**config.mk**
```make
export PLATFORM = asap7
export DESIGN_NAME = eng_controller
export DESIGN_NICKNAME = d
export VERILOG_FILES = /design/src/rtl/eng_controller.sv
export SDC_FILE = /design/constraint.sdc
export NUM_CORES = 1
export LEC_CHECK = 0
export ABC_AREA = 1
export BUFFER_PORTS_ARGS = -buffer_cell BUFx2_ASAP7_75t_R
export CORE_MARGIN = 2
export CORE_UTILIZATION = 56
export CORNER = WC
export CTS_BUF_LIST = BUFx4_ASAP7_75t_R BUFx8_ASAP7_75t_R
export DETAILED_ROUTE_END_ITERATION = 12
export PLACE_DENSITY = 0.82
export SLEW_MARGIN = 20
export SYNTH_ARGS = -nofsm -noshare
export SYNTH_HDL_FRONTEND = slang
export SYNTH_SLANG_ARGS = --single-unit
export TNS_END_PERCENT = 5
```
**constraint.sdc**
```tcl
# times in ps, capacitances in fF
create_clock -name clk -period 445 [get_ports clk]
set_input_delay 44.5 -clock clk [delete_from_list [all_inputs] [get_ports clk]]
set_output_delay 44.5 -clock clk [all_outputs]
set_load 1 [all_outputs]
```
**src/rtl/eng_controller.sv**
```systemverilog
// Sequencing FSM for the exponential-series datapath: start edge detect, load/init,
// the MULX/MULC/ACC loop until counter carry-out, and a watchdog pass limit.
module eng_controller #(
  parameter int unsigned MAX_ITER = 16
) (
  input  logic clk,
  input  logic rst,
  input  logic start,
  input  logic co,
  output logic zx,
  output logic initx,
  output logic ldx,
  output logic zt,
  output logic initt,
  output logic ldt,
  output logic zr,
  output logic initr,
  output logic ldr,
  output logic zc,
  output logic ldc,
  output logic enc,
  output logic s,
  output logic busy,
  output logic done,
  output logic err
);

  typedef enum logic [2:0] {
    IDLE = 3'd0,
    LOAD = 3'd1,
    MULX = 3'd2,
    MULC = 3'd3,
    ACC  = 3'd4,
    DONE = 3'd5
  } state_t;

  localparam logic [7:0] MAX8 = 8'(MAX_ITER);

  state_t     state, state_nx;
  logic       start_q;
  logic [7:0] iter;
  logic [7:0] iter_inc;
  logic       err_q;
  logic       start_rise;
  logic       wd_hit;

  assign start_rise = start & ~start_q;
  assign iter_inc   = iter + 8'd1;
  assign wd_hit     = (iter_inc == MAX8);

  // Clear/init-x strobes are reserved for a future clear command.
  assign zx    = 1'b0;
  assign zt    = 1'b0;
  assign zr    = 1'b0;
  assign zc    = 1'b0;
  assign initx = 1'b0;
  assign err   = err_q;

  always_ff @(posedge clk or negedge rst) begin
    if (!rst) begin
      state   <= IDLE;
      start_q <= 1'b0;
      iter    <= '0;
      err_q   <= 1'b0;
    end else begin
      state   <= state_nx;
      start_q <= start;
      case (state)
        LOAD: begin
          iter  <= '0;
          err_q <= 1'b0;
        end
        ACC: begin
          iter <= iter_inc;
          // Carry-out wins over the watchdog in the same pass.
          if (!co && wd_hit) err_q <= 1'b1;
        end
        default: ;
      endcase
    end
  end

  always_comb begin
    state_nx = state;
    ldx      = 1'b0;
    initt    = 1'b0;
    ldt      = 1'b0;
    initr    = 1'b0;
    ldr      = 1'b0;
    ldc      = 1'b0;
    enc      = 1'b0;
    s        = 1'b0;
    busy     = 1'b0;
    done     = 1'b0;
    case (state)
      IDLE: begin
        if (start_rise) state_nx = LOAD;
      end
      LOAD: begin
        ldx      = 1'b1;
        initt    = 1'b1;
        initr    = 1'b1;
        ldc      = 1'b1;
        busy     = 1'b1;
        state_nx = MULX;
      end
      MULX: begin
        ldt      = 1'b1;
        busy     = 1'b1;
        state_nx = MULC;
      end
      MULC: begin
        s        = 1'b1;
        ldt      = 1'b1;
        busy     = 1'b1;
        state_nx = ACC;
      end
      ACC: begin
        ldr      = 1'b1;
        enc      = 1'b1;
        busy     = 1'b1;
        state_nx = (co || wd_hit) ? DONE : MULX;
      end
      DONE: begin
        done     = 1'b1;
        state_nx = IDLE;
      end
      default: state_nx = IDLE;
    endcase
  end

endmodule
```
==> results of run 1 <==
==> flip-flops by register name, summed over array words and instances, names as in the netlist <==
| signal | count |
|---|---|
| iter | 8 |
| state | 3 |
| err | 1 |
| start_q | 1 |
==> per-layer routing <==
metal  routed length [um]  track usage  vias to the layer above
M3                    102       0.0719                       63
M5                     21       0.0277                        0
M6                      0            0                        0
M4                     24       0.0198                       21
M7                      0            0                        -
M2                     71       0.0766                      424
M1                      -            -                      318
==> critical path, delay by kind of cell, from the launching register on <==
family / cells / cell delay [ps]
AND/OR/NAND/NOR: 3 / 137
flip-flops: 1 / 110
buffers and inverters: 2 / 60
==> cell type report <==
class	count	area share
clock buffer	4	0.0287
inverter	20	0.0635
multi-input combinational	45	0.344
sequential	13	0.346
tap	32	0.0655
tie	18	0.0553
timing repair buffer	19	0.0972
==> how the worst min path moves through the flow <==
stage               start  endpoint  slack (ps)  cells past startpoint
floorplan             rst       err          16                      0
finish                 co  state[0]          16                      3
CTS                 start   start_q           3                      2
detailed placement  start   start_q          55                      1
global placement    start   start_q          55                      1
global route           co  state[2]          15                      3
==> placed cells by master (no fill, tap or decap) <==
| cell | count |
|---|---|
| AND3x1 | 3 |
| TIEHIx1 | 13 |
| DFFASRHQNx1 | 13 |
| TIELOx1 | 5 |
| INVx2 | 2 |
| NAND2x2 | 1 |
| NOR2x1 | 5 |
| AO32x1 | 6 |
| NOR2x2 | 2 |
| AND2x4 | 1 |
| OR3x2 | 1 |
| OA21x2 | 1 |
| BUFx2 | 19 |
| BUFx4 | 4 |
| AND2x2 | 1 |
| OAI21x1 | 4 |
| NAND2x1 | 9 |
| OAI22x1 | 1 |
| NAND3x1 | 2 |
| AO22x2 | 1 |
| AO21x1 | 3 |
| AOI211x1 | 1 |
| OR3x1 | 1 |
| INVx1 | 18 |
| AOI21x1 | 2 |
==> cell families (layout without fill, tap and decap cells) <==
group,count (synthesis),after routing,share of synthesized area
flip-flops,13,13,0.411
AND/OR/NAND/NOR,26,26,0.222
other,2,18,0.00729
buffers and inverters,35,43,0.174
AO/OA/AOI/OAI,19,19,0.186
==> repair_timing <==
item                                   4_1_cts  5_1_grt
endpoints found under the hold margin       14        1
setup buffers                                0        0
hold buffers                                 4        1
==> per-stage QoR <==
stage	hold slack, ps	cells	util
after floorplan	16.3	111	-
after global placement	54.7	142	0.688
after CTS	2.95	150	0.723
final	16.2	151	0.727
after detailed placement	54.8	142	0.688
after global routing	15.0	151	0.727
==> synth_stat cells <==
library cell	count	area, um2
AO21x1	3	0.262
AND3x1	3	0.262
AOI211x1	1	0.175
AOI21x1	2	0.233
OAI21x1	4	0.467
AO22x2	1	0.146
NOR2x2	2	0.292
BUFx2	9	0.656
TIELOx1	1	0.0437
BUFx3	6	0.525
AND2x4	1	0.146
OA21x2	1	0.102
AND2x2	1	0.0875
AO32x1	6	0.700
OR3x2	1	0.102
NAND3x1	2	0.321
TIEHIx1	1	0.0437
OR3x1	1	0.0875
NOR2x1	5	0.437
INVx1	18	0.787
INVx2	2	0.117
DFFASRHQNx1	13	4.93
NAND2x2	1	0.146
NAND2x1	9	0.787
OAI22x1	1	0.146
==> power by group through the flow <==
| stage | Combinational (mW) | Sequential [mW] | Clock [mW] |
|---|---|---|---|
| final | 0.0555 | 0.0328 | 0.0215 |
| after global routing | 0.0587 | 0.0334 | 0.0234 |
| after CTS | 0.0561 | 0.0327 | 0.0216 |
| after detailed placement | 0.0555 | 0.0332 | 0 |
| after floorplan | 0.0442 | 0.0324 | 0 |
| after global placement | 0.0549 | 0.0331 | 0 |
==> metrics.yaml, run 1 <==
post-route-period-util: 0.953
power.density_nw_per_um2: 7710
syn_area_um2: 12.0
pin_count: 20
fin_area_um2: 14.2
rsz0062_at_grt: "false"
crit_fanout: 9
cts_buffer_depth: 2
h-tree-depth: 1
postLayoutSetupSlackWorst_ps: 21.0
nFillCells: 99
required_ps: 401
areaGrowthSynthToFinish_pct: 18.7
clk_pin_slew_ps: 25
dr.pass1.iters: 4
die_w_um: 8.63
r2r_end: "state[2]"
antenna_cells: 0
p_int_uw: 63.5
ff2ff_path_depth: 7
first_global_vias: 760
max_stage_delay_ps: 110
ff_latch_area_um2: 4.93
p_switching_uw: 46.1
cts.sinks: 13
max-cap-violations: 0
numCtsBuffers: 3
setup.worst_path.start: "state[1]"
cts_resized: 0
grtUsageTotal: 0.0397
worstPathCellList: "INVx2 > OR3x2 > AND2x4 > NAND2x1 > BUFx2"
finClkSkew_ps: 3.28
start_util: 0.612
synth.distinct_cells: 25
hp-class: "input port to register"
swShare: 0.420
setup_tns_ps: 0
die-height_um: 8.63
status: "finished clean"
min_period_ps: 424
drt_iter0_markers: 51
vias_per_cell: 5.47
ir_worst_vdd_mv: 4.14
dieArea_um2: 74.4
io_buffers: 14
multi_input_area_um2: 4.90
p_seq_frac: 0.298
worst_ep_arrival_time_ps: 379
clkLatencyLatePin_ps: 71
grt_first_pass_wirelength_um: 371
hpwl_um: 175
pwr-share-comb: 0.506
avgSynthCellArea_um2: 0.126
fmax_mhz: 2360
endpoint: "busy"
critPathKind: "register to primary output"
drive_gt1_frac: 0.277
rows: 16
routed_wl_um: 220
cts_tree: "built"
nNetsFinal: 124
cts_root_buffer: "BUFx4"
ant_nets: 0
vias: 826
r2r_slack_ps: 94
avgRoutedWirePerCell_um: 1.46
seq_area_frac_synth: 0.411
core_um2: 19.6
worstSetupEndpointType: "primary output"
worstReg2RegStart: "iter[0]"
setup_violations: 0
grt_overflow: 0
syn_inst: 95
leakage_nw: 135
dpl_cell_area_um2: 13.5
total_power_uw: 110
hold_violations: 0
yosysWarnings: 1
finalMaxSlewViolations: 0
startpoint_type: "register"
ys_seq_elements: 13
pre_cts_slack_ps: 95.7
grt_max_degree: 10
timing.slew.headroom: 0.768
clockPowerShare: 0.196
place_congestion: 0.496
slowest_stage: "DFFASRHQNx1"
route.detailed.drc: 0
worstMarginPinSlew_ps: 74.4
No activity file was read; power rests on OpenSTA's default activity.
==> run 2: changes to the inputs <==
--- a/config.mk
+++ b/config.mk
@@ -6,13 +6,14 @@
 export NUM_CORES = 1
 export LEC_CHECK = 0
 export ABC_AREA = 1
-export BUFFER_PORTS_ARGS = -buffer_cell BUFx2_ASAP7_75t_R
 export CORE_MARGIN = 2
-export CORE_UTILIZATION = 56
+export CORE_UTILIZATION = 63
 export CORNER = WC
 export CTS_BUF_LIST = BUFx4_ASAP7_75t_R BUFx8_ASAP7_75t_R
 export DETAILED_ROUTE_END_ITERATION = 12
-export PLACE_DENSITY = 0.82
+export DONT_BUFFER_PORTS = 1
+export PLACE_DENSITY = 0.81
+export REMOVE_ABC_BUFFERS = 1
 export SLEW_MARGIN = 20
 export SYNTH_ARGS = -nofsm -noshare
 export SYNTH_HDL_FRONTEND = slang
==> constraint.sdc (replaced) <==
# times in ps, capacitances in fF
create_clock -name clk -period 445 [get_ports clk]
set_input_delay 44.5 -clock clk [delete_from_list [all_inputs] [get_ports clk]]
set_output_delay 44.5 -clock clk [all_outputs]
set_load 5 [all_outputs]
==> run 2 against run 1 <==
  * The run now ends with negative hold slack unresolved
  * Largest cell class unchanged
  * Critical endpoint is now enc
  * Critical path depth is 1 lower
  * Sequential share of layout area is 2.3 points higher
  * Via count is 6.7% lower
==> metrics.yaml, run 2 (synthesized netlist as in run 1, its figures left out) <==
status: "finished with violations"
violations: "negative hold slack"
ant_nets: 0  # unchanged
setup_violations: 0  # unchanged
grt_first_pass_wirelength_um: 332  # -11%
vias: 771  # -6.7%
r2r_slack_ps: 93  # about the same
timing.slew.headroom: 0.664  # -0.104
m3_usage: 0.0726  # +0.000607
worstPathCellList: "INVx1 > OR3x2 > INVx2 > BUFx3"
dpl_cell_area_um2: 12.6  # -6.8%
core_um2: 17.3  # -12%
total_power_uw: 119  # +8.2%
place_congestion: 0.511  # +3.0%
cts.sinks: 13  # unchanged
grtUsageTotal: 0.0378  # -0.00189
first_global_vias: 723  # -4.9%
die-height_um: 8.36  # -3.1%
postLayoutSetupSlackWorst_ps: 20.3  # -0.749 ps
busiest_layer: "M2"
post-route-period-util: 0.954  # +0.00168
drt-m2-wl_um: 63  # -11%
worstSetupEndpointType: "primary output"
route.detailed.drc: 0  # unchanged
ff_latch_area_um2: 4.93  # unchanged
cts_tree: "built"
vias_per_cell: 5.63  # +2.9%
multi_input_area_um2: 4.90  # unchanged
drive_gt1_frac: 0.196  # -0.0810
critPathTopFamily: "buffers and inverters"
critPathKind: "register to primary output"
grt_overflow: 0  # unchanged
whs_ps: -0.358  # -16.6 ps
dp_cells: 128  # -9.9%
numCtsBuffers: 3  # unchanged
dr.pass1.iters: 2  # -2
use_m2: 0.0769  # +0.000325
max-cap-violations: 0  # unchanged
hp-class: "input port to async pin"
areaGrowthSynthToFinish_pct: 11.2
cts_buffer_depth: 2  # unchanged
final_cell_mix: "INVx1 (18), DFFASRHQNx1 (13), TIEHIx1 (13), NAND2x1 (9), AO32x1 (6)"
dieArea_um2: 70.0  # -6.0%
routed_wl_um: 199  # -9.5%
rsz0062_at_grt: "false"
max_stage_delay_ps: 107  # -3 ps
worst_ep_arrival_time_ps: 380  # about the same
avgRoutedWirePerCell_um: 1.45  # -0.30%
pin_count: 20  # unchanged
required_ps: 401  # about the same
layoutNonFillerInstCount: 137  # -9.3%
finalMaxSlewViolations: 0  # unchanged
drt_iter0_markers: 30  # -41%
ff2ff_path_depth: 7  # unchanged
die_w_um: 8.36  # -3.1%
fmax_mhz: 2350  # -0.18%
cts_root_buffer: "BUFx4"
top_register: "iter"
wl_m4_um: 29  # +21%
power.density_nw_per_um2: 8910  # +16%
layout_commonest_cell: "INVx1"
worstMarginPinSlew_ps: 108  # +33.2 ps
critPathBufInv: 3  # +1
antenna_cells: 0  # unchanged
slowest_stage: "DFFASRHQNx1"
r2r_end: "state[0]"
fin_area_um2: 13.3  # -6.3%
io_buffers: 0  # -14
hold_violations: 2  # +2
fin_util: 0.772  # +0.0452
startpoint_type: "register"
pre_cts_slack_ps: 89.2  # -6.49 ps
crit_fanout: 8  # -1
largestRegisters: "iter x8, state x3"
grt_max_degree: 14  # +4
ir_worst_vdd_mv: 4.68  # +13%
hpwl_um: 154  # -12%
h-tree-depth: 1  # unchanged
leakage_nw: 120  # -12%
finClkSkew_ps: 2.71  # -0.577 ps
nNetsFinal: 112  # -9.7%
min_period_ps: 425  # +0.749 ps
grtUsagem4: 0.0173  # -0.00258
cts_setup_buffers: 0  # unchanged
rows: 15  # -1
start_util: 0.695  # +0.0822
clk_pin_slew_ps: 25  # about the same
largest_reg_flops: 8  # unchanged
clkLatencyLatePin_ps: 69  # about the same
setup_tns_ps: 0  # unchanged
nFillCells: 87  # -12%
wl_m3_um: 93  # -8.8%
worstReg2RegStart: "iter[3]"
[run 2: cell types whose count changed in the layout (fill, tap and decap cells not counted), sizes merged]
cell and delta:
BUF -12
[run 2: per-layer routing]
metal / up-vias / share of wire
M3: 64 / 0.47
M1: 294 / -
M5: 0 / 0.065
M2: 394 / 0.32
M4: 19 / 0.15
M7: - / 0
M6: 0 / 0
[run 2: area by class of cell]
class                   count  share of cell area
inverters                  20              0.0678
clock buffers               4              0.0306
repair buffers              7              0.0404
flip-flops and latches     13               0.369
well taps                  30              0.0656
tie cells                  18              0.0590
multi-input cells          45               0.367
[run 2: timing repair]
| item | 4_1_cts | 5_1_grt |
|---|---|---|
| hold buffers | 5 | 0 |
| endpoints found under the setup margin | 0 | 2 |
| gates resized for setup | 0 | 1 |
| endpoints found under the hold margin | 18 | 0 |
[run 2: how the worst max path moves through the flow]
stage                     cells past startpoint    end  startpoint
final                                         4    enc    state[0]
after global routing                          4    enc    state[1]
after CTS                                     4    enc    state[0]
after detailed placement                      4    enc    state[0]
after global placement                        4    ldr    state[0]
after floorplan                               3  initr    state[1]
[run 2: power by group]
| group | leakage (nW) | internal [mW] | switching, mW | total, mW |
|---|---|---|---|---|
| logic | 87.4 | 0.0184 | 0.0463 | 0.0649 |
| clock network | 6.60 | 0.0126 | 0.00851 | 0.0211 |
| registers | 25.6 | 0.0264 | 0.00639 | 0.0329 |
| total | 120 | 0.0574 | 0.0612 | 0.119 |
[run 2: worst register-to-register path: stages, from the launching register on]
cell         delay, ps
DFFASRHQNx1        110
NOR2x1              45
NAND2x2             31
INVx1               31
NAND2x1             22
AOI21x1             33
OAI21x1             29
AOI21x1             22
==> run 3: changes to the inputs <==
--- a/config.mk
+++ b/config.mk
@@ -9,7 +9,7 @@
 export CORE_MARGIN = 2
 export CORE_UTILIZATION = 63
 export CORNER = WC
-export CTS_BUF_LIST = BUFx4_ASAP7_75t_R BUFx8_ASAP7_75t_R
+export CTS_BUF_LIST = BUFx8_ASAP7_75t_R
 export DETAILED_ROUTE_END_ITERATION = 12
 export DONT_BUFFER_PORTS = 1
 export PLACE_DENSITY = 0.81
==> run 3 against run 2 <==
  * The flow now finishes without violations
  * Largest cell class unchanged
  * Highest routed layer unchanged
  * First-iteration DRC count decreased by 33%
  * Sequential cell count unchanged
  * Setup slack worse by 0.070 ps
  * Power grew 4.9%
  * Maximum frequency about the same
  * Largest power group unchanged
  * Critical endpoint unchanged
  * Sequential power is essentially flat
==> metrics.yaml, run 3 (synthesized netlist as in run 1, its figures left out) <==
status: "finished clean"
dpl_cell_area_um2: 12.6  # unchanged
power.density_nw_per_um2: 9240  # +3.8%
cts_tree: "built"
min_period_ps: 425  # +0.0699 ps
antenna_cells: 0  # unchanged
r2r_end: "state[0]"
startpoint_type: "register"
crit_fanout: 8  # unchanged
drt_iter0_markers: 20  # -33%
hold_end: "state[1]"
slowest_stage: "DFFASRHQNx1"
grt_first_pass_wirelength_um: 325  # -2.1%
fmax_mhz: 2350  # about the same
setup_violations: 0  # unchanged
setup_tns_ps: 0  # unchanged
post-route-period-util: 0.955  # about the same
vias_per_cell: 5.60  # -0.52%
areaGrowthSynthToFinish_pct: 12.4
numCtsBuffers: 3  # unchanged
io_buffers: 0  # unchanged
largestRegisters: "iter x8, state x3"
grtUsageTotal: 0.0363  # -0.00152
rows: 15  # unchanged
die-height_um: 8.36  # unchanged
critPathBufInv: 3  # unchanged
cts.sinks: 13  # unchanged
fin_area_um2: 13.5  # +1.1%
avgRoutedWirePerCell_um: 1.44  # -1.0%
worstPathCellList: "INVx1 > OR3x2 > INVx2 > BUFx2"
finalMaxSlewViolations: 0  # unchanged
h-tree-depth: 1  # unchanged
swShare: 0.494  # -0.0214
drive_gt1_frac: 0.187  # -0.00935
max-cap-violations: 0  # unchanged
hold_violations: 0  # -2
worst_ep_arrival_time_ps: 380  # about the same
clk_pin_slew_ps: 18  # -7 ps
worstReg2RegStart: "iter[3]"
hpwl_um: 154  # unchanged
start_util: 0.695  # unchanged
p_int_uw: 62.9  # +9.6%
vias: 767  # -0.52%
top_register: "iter"
p_switching_uw: 61.6  # +0.54%
hp-class: "input port to register"
required_ps: 401  # about the same
layout_commonest_cell: "INVx1"
core_um2: 17.3  # unchanged
die_w_um: 8.36  # unchanged
ir_worst_vdd_mv: 6.76  # +44%
place_congestion: 0.511  # unchanged
whs_ps: 4.19  # +4.55 ps
route.detailed.drc: 0  # unchanged
final_cell_mix: "INVx1 (19), DFFASRHQNx1 (13), TIEHIx1 (13), NAND2x1 (9)"
max_stage_delay_ps: 105  # -3 ps
routed_wl_um: 197  # -1.0%
critPathTopFamily: "buffers and inverters"
cts_setup_buffers: 0  # unchanged
dieArea_um2: 70.0  # unchanged
pin_count: 20  # unchanged
ff2ff_path_depth: 7  # unchanged
finClkSkew_ps: 1.98  # -0.729 ps
worstHoldStart: "co"
worstMarginPinSlew_ps: 108  # +0.317 ps
dr.pass1.iters: 3  # +1
worstSetupEndpointType: "primary output"
nNetsFinal: 112  # unchanged
grt_max_degree: 14  # unchanged
largest_reg_flops: 8  # unchanged
r2r_slack_ps: 89  # -4 ps
p_seq_frac: 0.264  # -0.013
cts_root_buffer: "BUFx8"
first_global_vias: 729  # +0.83%
rsz0062_at_grt: "false"
leakage_nw: 122  # +2.2%
grt_overflow: 0  # unchanged
ant_nets: 0  # unchanged
clockPowerShare: 0.218  # +0.041
timing.slew.headroom: 0.663  # -0.000991
pwr-share-comb: 0.518  # -0.028
clkLatencyLatePin_ps: 61  # -9 ps
critPathKind: "register to primary output"
min_path_cells: 3
cts_buffer_depth: 2  # unchanged
## run 3: cell count changes in the layout (fill, tap and decap cells not counted), sizes merged
cell,previous run,this run
BUF,11,10
INV,20,21
## run 3: final cells by class
cell class              instances  area [um2]
tie cells                      18       0.787
clock inverters                 1      0.0437
fillers                        90        3.79
multi-input cells              45        4.90
well taps                      30       0.875
flip-flops and latches         13        4.93
repair buffers                  7       0.525
clock buffers                   3       0.525
inverters                      20       0.904
## run 3: how the worst max path moves through the flow
stage / startpoint / to / slack, ps / depth (start not counted)
after floorplan: state[1] / initr / 74 / 3
after global placement: state[0] / ldr / 90 / 4
after detailed placement: state[0] / enc / 89 / 4
after CTS: state[0] / enc / 21 / 4
after global routing: state[0] / enc / 10 / 4
final: state[0] / enc / 20 / 4
## run 3: routing by layer
metal | GRT usage | vias to the layer above | routed length [um]
M1 | - | 294 | -
M2 | 0.0740 | 403 | 66
M3 | 0.0735 | 53 | 98
M4 | 0.0185 | 17 | 24
M5 | 0.0108 | 0 | 8
M6 | 0 | 0 | 0
M7 | 0 | - | 0
## run 3: timing repair
action	CTS	global route
hold buffers	5	0
endpoints found under the hold margin	16	0
gates resized for setup	0	0
## run 3: tightest hold or removal path: stages
cell     delay (ps)
NOR2x1           12
INVx1            15
OAI21x1          14
## run 3: metrics by stage
stage	power [mW]	cells	util	setup slack [ps]
floorplan	0.0887	96	-	73.8
global placement	0.0962	128	0.727	89.8
detailed placement	0.0965	128	0.727	89.2
CTS	0.125	137	0.781	20.9
global route	0.129	137	0.781	10.0
finish	0.125	137	0.781	20.2
## run 3: power by group through the flow
stage               clock, mW  sequential, mW  combinational (mW)
floorplan                   0          0.0324              0.0563
finish                 0.0271          0.0329              0.0646
global placement            0          0.0331              0.0631
CTS                    0.0272          0.0328              0.0647
global route           0.0285          0.0333              0.0674
detailed placement          0          0.0332              0.0633
